[src/rtl/wishbone_classic_master.sv]
// Wishbone classic (B3) single-transfer initiator.
// Accepts one request at a time on a valid/ready stream, runs a single
// Wishbone read or write cycle, and returns read data plus an error flag on a
// valid/ready response stream. A programmable timeout ends cycles that the
// slave never acknowledges.
//
// Ports
//   clk, rstn                 clock (rising edge), synchronous active-low reset
//   s_req_valid/ready         request handshake
//   s_req_we/addr/data/sel    request payload (write enable, byte address, write data, byte selects)
//   m_rsp_valid/ready         response handshake
//   m_rsp_data/err            read data (0 for writes/errors), error flag (slave err or timeout)
//   m_wb_cyc/stb/we           Wishbone cycle, strobe, write enable
//   m_wb_addr/data_o/sel      Wishbone address, write data, byte selects
//   m_wb_ack/err/data_i       Wishbone acknowledge, error, read data
module wishbone_classic_master #(
    parameter int unsigned ADDRESS_WIDTH  = 16,
    parameter int unsigned BUS_WIDTH      = 4,
    parameter int unsigned TIMEOUT_CYCLES = 255
) (
    input  logic                       clk,
    input  logic                       rstn,
    input  logic                       s_req_valid,
    output logic                       s_req_ready,
    input  logic                       s_req_we,
    input  logic [ADDRESS_WIDTH-1:0]   s_req_addr,
    input  logic [BUS_WIDTH*8-1:0]     s_req_data,
    input  logic [BUS_WIDTH-1:0]       s_req_sel,
    output logic                       m_rsp_valid,
    input  logic                       m_rsp_ready,
    output logic [BUS_WIDTH*8-1:0]     m_rsp_data,
    output logic                       m_rsp_err,
    output logic                       m_wb_cyc,
    output logic                       m_wb_stb,
    output logic                       m_wb_we,
    output logic [ADDRESS_WIDTH-1:0]   m_wb_addr,
    output logic [BUS_WIDTH*8-1:0]     m_wb_data_o,
    output logic [BUS_WIDTH-1:0]       m_wb_sel,
    input  logic                       m_wb_ack,
    input  logic                       m_wb_err,
    input  logic [BUS_WIDTH*8-1:0]     m_wb_data_i
);

    localparam int unsigned DATA_W = BUS_WIDTH * 8;
    localparam int unsigned CNT_W  = (TIMEOUT_CYCLES == 0) ? 1 : $clog2(TIMEOUT_CYCLES + 1);
    localparam bit          TO_EN  = (TIMEOUT_CYCLES != 0);
    // Counter value seen on the last cycle strobe is allowed to stay high.
    localparam logic [CNT_W-1:0] TO_LAST = CNT_W'((TIMEOUT_CYCLES == 0) ? 0 : TIMEOUT_CYCLES - 1);

    typedef enum logic [1:0] {
        ST_IDLE = 2'd0,
        ST_BUS  = 2'd1,
        ST_RESP = 2'd2
    } state_t;

    state_t                     r_state,     w_state_nxt;
    logic [CNT_W-1:0]           r_cnt,       w_cnt_nxt;
    logic                       r_req_ready, w_req_ready_nxt;
    logic                       r_rsp_valid, w_rsp_valid_nxt;
    logic [DATA_W-1:0]          r_rsp_data,  w_rsp_data_nxt;
    logic                       r_rsp_err,   w_rsp_err_nxt;
    logic                       r_cyc,       w_cyc_nxt;
    logic                       r_stb,       w_stb_nxt;
    logic                       r_we,        w_we_nxt;
    logic [ADDRESS_WIDTH-1:0]   r_addr,      w_addr_nxt;
    logic [DATA_W-1:0]          r_wdata,     w_wdata_nxt;
    logic [BUS_WIDTH-1:0]       r_sel,       w_sel_nxt;
    logic                       w_timeout;

    assign w_timeout = TO_EN && (r_cnt == TO_LAST);

    // State and registered outputs.
    always_ff @(posedge clk) begin
        if (!rstn) begin
            r_state     <= ST_IDLE;
            r_cnt       <= '0;
            r_req_ready <= 1'b1;
            r_rsp_valid <= 1'b0;
            r_rsp_data  <= '0;
            r_rsp_err   <= 1'b0;
            r_cyc       <= 1'b0;
            r_stb       <= 1'b0;
            r_we        <= 1'b0;
            r_addr      <= '0;
            r_wdata     <= '0;
            r_sel       <= '0;
        end else begin
            r_state     <= w_state_nxt;
            r_cnt       <= w_cnt_nxt;
            r_req_ready <= w_req_ready_nxt;
            r_rsp_valid <= w_rsp_valid_nxt;
            r_rsp_data  <= w_rsp_data_nxt;
            r_rsp_err   <= w_rsp_err_nxt;
            r_cyc       <= w_cyc_nxt;
            r_stb       <= w_stb_nxt;
            r_we        <= w_we_nxt;
            r_addr      <= w_addr_nxt;
            r_wdata     <= w_wdata_nxt;
            r_sel       <= w_sel_nxt;
        end
    end

    // Next state and next values of every registered output.
    always_comb begin
        w_state_nxt     = r_state;
        w_cnt_nxt       = r_cnt;
        w_req_ready_nxt = r_req_ready;
        w_rsp_valid_nxt = r_rsp_valid;
        w_rsp_data_nxt  = r_rsp_data;
        w_rsp_err_nxt   = r_rsp_err;
        w_cyc_nxt       = r_cyc;
        w_stb_nxt       = r_stb;
        w_we_nxt        = r_we;
        w_addr_nxt      = r_addr;
        w_wdata_nxt     = r_wdata;
        w_sel_nxt       = r_sel;

        case (r_state)
            ST_IDLE: begin
                w_req_ready_nxt = 1'b1;
                if (s_req_valid) begin
                    w_cyc_nxt       = 1'b1;
                    w_stb_nxt       = 1'b1;
                    w_we_nxt        = s_req_we;
                    w_addr_nxt      = s_req_addr;
                    w_wdata_nxt     = s_req_data;
                    w_sel_nxt       = s_req_sel;
                    w_req_ready_nxt = 1'b0;
                    w_cnt_nxt       = '0;
                    w_state_nxt     = ST_BUS;
                end
            end

            ST_BUS: begin
                // err has priority over ack; ack in the final cycle beats the timeout.
                if (m_wb_err || m_wb_ack || w_timeout) begin
                    w_cyc_nxt       = 1'b0;
                    w_stb_nxt       = 1'b0;
                    w_we_nxt        = 1'b0;
                    w_rsp_valid_nxt = 1'b1;
                    w_state_nxt     = ST_RESP;
                    if (!m_wb_err && m_wb_ack) begin
                        w_rsp_err_nxt  = 1'b0;
                        w_rsp_data_nxt = r_we ? '0 : m_wb_data_i;
                    end else begin
                        w_rsp_err_nxt  = 1'b1;
                        w_rsp_data_nxt = '0;
                    end
                end else if (TO_EN) begin
                    w_cnt_nxt = r_cnt + CNT_W'(1);
                end
            end

            ST_RESP: begin
                if (m_rsp_ready) begin
                    w_rsp_valid_nxt = 1'b0;
                    w_req_ready_nxt = 1'b1;
                    w_state_nxt     = ST_IDLE;
                end
            end

            default: begin
                w_state_nxt     = ST_IDLE;
                w_req_ready_nxt = 1'b1;
                w_rsp_valid_nxt = 1'b0;
                w_cyc_nxt       = 1'b0;
                w_stb_nxt       = 1'b0;
            end
        endcase
    end

    assign s_req_ready = r_req_ready;
    assign m_rsp_valid = r_rsp_valid;
    assign m_rsp_data  = r_rsp_data;
    assign m_rsp_err   = r_rsp_err;
    assign m_wb_cyc    = r_cyc;
    assign m_wb_stb    = r_stb;
    assign m_wb_we     = r_we;
    assign m_wb_addr   = r_addr;
    assign m_wb_data_o = r_wdata;
    assign m_wb_sel    = r_sel;

endmodule

[config.mk]
export PLATFORM = asap7
export DESIGN_NAME = wishbone_classic_master
export DESIGN_NICKNAME = d
export VERILOG_FILES = /design/src/rtl/wishbone_classic_master.sv
export SDC_FILE = /design/constraint.sdc
export NUM_CORES = 1
export LEC_CHECK = 0
export ABC_AREA = 1
export BUFFER_PORTS_ARGS = -buffer_cell BUFx2_ASAP7_75t_R
export CORE_AREA = 0.5 0.5 13.5 13.7
export CORNER = BC
export CTS_CLUSTER_DIAMETER = 25
export DETAILED_ROUTE_END_ITERATION = 7
export DIE_AREA = 0 0 14 14.2
export MAX_ROUTING_LAYER = M5
export PLACE_DENSITY_LB_ADDON = 0.2
export SLEW_MARGIN = 10
export SYNTH_ARGS = -nofsm -noshare
export SYNTH_HDL_FRONTEND = slang
export SYNTH_SLANG_ARGS = --single-unit
[constraint.sdc]
# times in ps, capacitances in fF
create_clock -name clk -period 270 [get_ports clk]
set_clock_uncertainty 15 [all_clocks]
set_input_delay 54 -clock clk [delete_from_list [all_inputs] [get_ports clk]]
set_output_delay 54 -clock clk [all_outputs]
set_load 2 [all_outputs]
==> results.json <==
{
  "r2r_cells": 8,
  "rsz0062_at_grt": "no",
  "drv_cap": 0,
  "grt_pass1_vias": 5128,
  "syn_avg_cell_area_um2": 0.126,
  "hold_path.class": "in -> reg",
  "port_buffers": 180,
  "cts_sinks": 99,
  "crit_chain": "INVx3 -> NOR2x1 -> NAND2x1 -> OAI21x1 -> NAND2x2 -> BUFx3 -> OAI21x1 -> AOI21x1",
  "max-slew-margin-rel_pct": 65.2,
  "ctsResizeCount": 0,
  "fin_crit_sh_pct": 83.1,
  "preCtsSetupSlack_ps": 40.5,
  "die_h_um": 14.2,
  "cp_num_cells": 8,
  "worst_path_most_repeated_cell": "OAI21x1",
  "syn2layout_area_growth_pct": 29.6,
  "start_kind": "register",
  "dr.pass1.iters": 4,
  "slew_violations": 0,
  "nets": 830,
  "hpwl_um": 1010,
  "synth-seq-cells": 99,
  "cts_root_buf": "BUFx4",
  "layoutNonFillerInstCount": 839,
  "cp_max_fo": 22,
  "grt_max_degree": 55,
  "p_leak_nw": 48.6,
  "ys_seq_area_share_pct": 44.0,
  "vias_per_cell": 6.14,
  "arrival_ps": 249,
  "drive_above_1_share_pct": 50.5,
  "r2r-end": "m_rsp_data[23]",
  "clkPwrFrac_pct": 24.5,
  "fin_ws_ps": 45.5,
  "cts_tree": "done",
  "reg2reg_slack_ps": 46,
  "whs_path_depth": 2,
  "required_ps": 294,
  "switchingPower_uw": 391,
  "combPwrFrac_pct": 25.7,
  "cts_made_buffers": 9,
  "cts_htree_levels": 3,
  "dpl_cell_area_um2": 79.9,
  "fin_area_um2": 85.0,
  "die_width_um": 14,
  "sequentialPowerShare_pct": 49.9,
  "synth_top_area_share_pct": 44.0,
  "clock.fmax_mhz": 4460,
  "setup_tns_ps": 0,
  "power.internal_uw": 872,
  "finalSetupViolations": 0,
  "vias": 5148,
  "synth_fp_nets": 613,
  "rows": 48,
  "grt_pass1_wl_um": 2180,
  "drc": 0,
  "fin_crit_ps": 224,
  "ir_drop_v": 0.00361,
  "swShare_pct": 31.0,
  "ys_top_cells_by_area": "DFFHQNx1 44%, OA21x2 17%, AOI21x1 8.5%",
  "status": "finished clean",
  "slowest_delay_ps": 60,
  "grt_use_total_pct": 11.1,
  "timing.rr.start": "r_cnt[0]",
  "critPathBufInv": 2,
  "crit_slowest_cell": "DFFHQNx1",
  "dieArea_um2": 199,
  "min_to": "m_wb_data_o[7]",
  "dpl.cell_count": 775,
  "gp_congestion": 0.589,
  "io_pins": 181,
  "antennaDiodeCount": 0,
  "p_per_area_nw_per_um2": 14800,
  "core_um2": 168,
  "critPathTopFamily": "flip-flops",
  "clock_latency_ps": 50,
  "final-hold-violation-count": 0,
  "ant_nets": 0,
  "fin_hold_ws_ps": 3.21,
  "synth_cells": 522,
  "synth_cell_type_count": 24,
  "routedWlPerCell_um": 1.64,
  "drt_iter0_drc": 103,
  "ys_warn_count": 1,
  "syn-cell-area_um2": 65.6,
  "wirelength_um": 1370,
  "criticalPathCategory": "reg -> reg",
  "hp-start": "s_req_data[7]",
  "worst_pin_slew_ps": 111,
  "overflow": 0,
  "end_kind": "register",
  "clockBufferDepth": 2,
  "clk_pin_slew_ps": 23,
  "start_util_pct": 39.0,
  "synth_top_area_cell": "DFFHQNx1"
}
==> cell type report <==
cell class	count	area, µm²
inverters	109	4.81
flip-flops and latches	99	28.9
repair buffers	243	18.2
fillers	934	82.9
clock inverters	6	0.627
well taps	96	2.80
clock buffers	9	0.919
multi-input cells	277	28.8
==> kinds of logic (layout without fill, tap and decap cells) <==
family / Yosys count / count (layout) / share of synthesized area (%)
flops: 99 / 99 / 44.0
buf+inv: 146 / 367 / 12.0
compound gates: 198 / 198 / 32.7
xor+xnor: 1 / 1 / 0.245
simple gates: 78 / 78 / 11.1
==> worst register-to-register path: cells and delay by family (launching register included) <==
family,cells,stage delay (ps)
buf+inv,2,53
compound gates,3,49
flops,1,60
simple gates,3,37
==> per-layer routing <==
metal  vias to the layer above  track usage [%]  wire, µm
M4                         136             2.31        89
M5                           0             5.00       110
M2                        2645             16.9       502
M1                        2099                -         -
M7                           -                -         0
M6                           0                -         0
M3                         268             17.6       671
==> flip-flops by register name, indices dropped and copies added (netlist names) <==
signal       count
m_rsp_data      32
m_wb_data_o     32
m_wb_addr       16
r_cnt            8
m_wb_sel         4
r_state          2
m_rsp_err        1
m_rsp_valid      1
m_wb_stb         1
m_wb_we          1
s_req_ready      1
==> what timing repair did <==
action / CTS / global route
endpoints found under the hold margin: 33 / 16
setup buffers: 0 / 0
hold buffers: 33 / 16
==> Yosys cell counts <==
master / n
INVx2: 1
OAI21x1: 36
INVx1: 107
NOR3x1: 2
BUFx4f: 3
NAND2x1: 19
XOR2x2: 1
NAND2x2: 2
BUFx2: 30
BUFx6f: 2
NOR2x1: 18
OR2x2: 1
AO21x1: 4
AND3x1: 30
AOI21x1: 48
OR5x1: 3
NAND3x1: 1
INVx3: 1
BUFx5: 2
OR4x1: 1
OA21x2: 109
OA22x2: 1
AND2x2: 1
DFFHQNx1: 99
==> cells in the final DEF, fill, tap and decap left out <==
cell type and count:
AND2x2 1, INVx5 2, BUFx3 10, INVx1 107, DFFHQNx1 99, OR2x2 1, BUFx2 229, NAND2x1 19
OR4x1 1, XOR2x2 1, OAI21x1 36, AND3x1 30, NAND2x2 2, NAND3x1 1, AOI21x1 48, NOR2x1 18
AO21x1 4, OA21x2 109, INVx2 1, INVx3 2, BUFx4 9, BUFx6f 4, NOR3x1 2, OA22x2 1
INVx6 3, OR5x1 3
==> metrics by stage <==
| stage | utilization (%) | power [mW] |
|---|---|---|
| 3_5_place_dp | 47.6 | 0.961 |
| 4_1_cts | 49.9 | 1.26 |
| 6_report | 50.6 | 1.26 |
| 3_3_place_gp | 47.6 | 0.958 |
| 5_1_grt | 50.6 | 1.30 |
| 2_1_floorplan | - | 0.866 |
==> how the worst max path moves through the flow <==
| stage | from | end | slack (ps) |
|---|---|---|---|
| after global placement | s_req_valid | r_cnt[3] | 43 |
| final | r_cnt[0] | m_rsp_data[23] | 46 |
| after detailed placement | s_req_valid | r_cnt[2] | 41 |
| after CTS | r_cnt[0] | m_rsp_data[22] | 48 |
| after global routing | r_cnt[0] | m_rsp_data[19] | 35 |
| after floorplan | s_req_valid | m_wb_addr[10] | 75 |
==> power groups by stage <==
stage | Clock [mW] | Combinational (mW) | Sequential [mW]
2_1_floorplan | 0 | 0.217 | 0.649
3_3_place_gp | 0 | 0.307 | 0.651
3_5_place_dp | 0 | 0.309 | 0.652
4_1_cts | 0.314 | 0.321 | 0.630
5_1_grt | 0.328 | 0.339 | 0.632
6_report | 0.309 | 0.324 | 0.629
(Power assumes the default switching activity.)
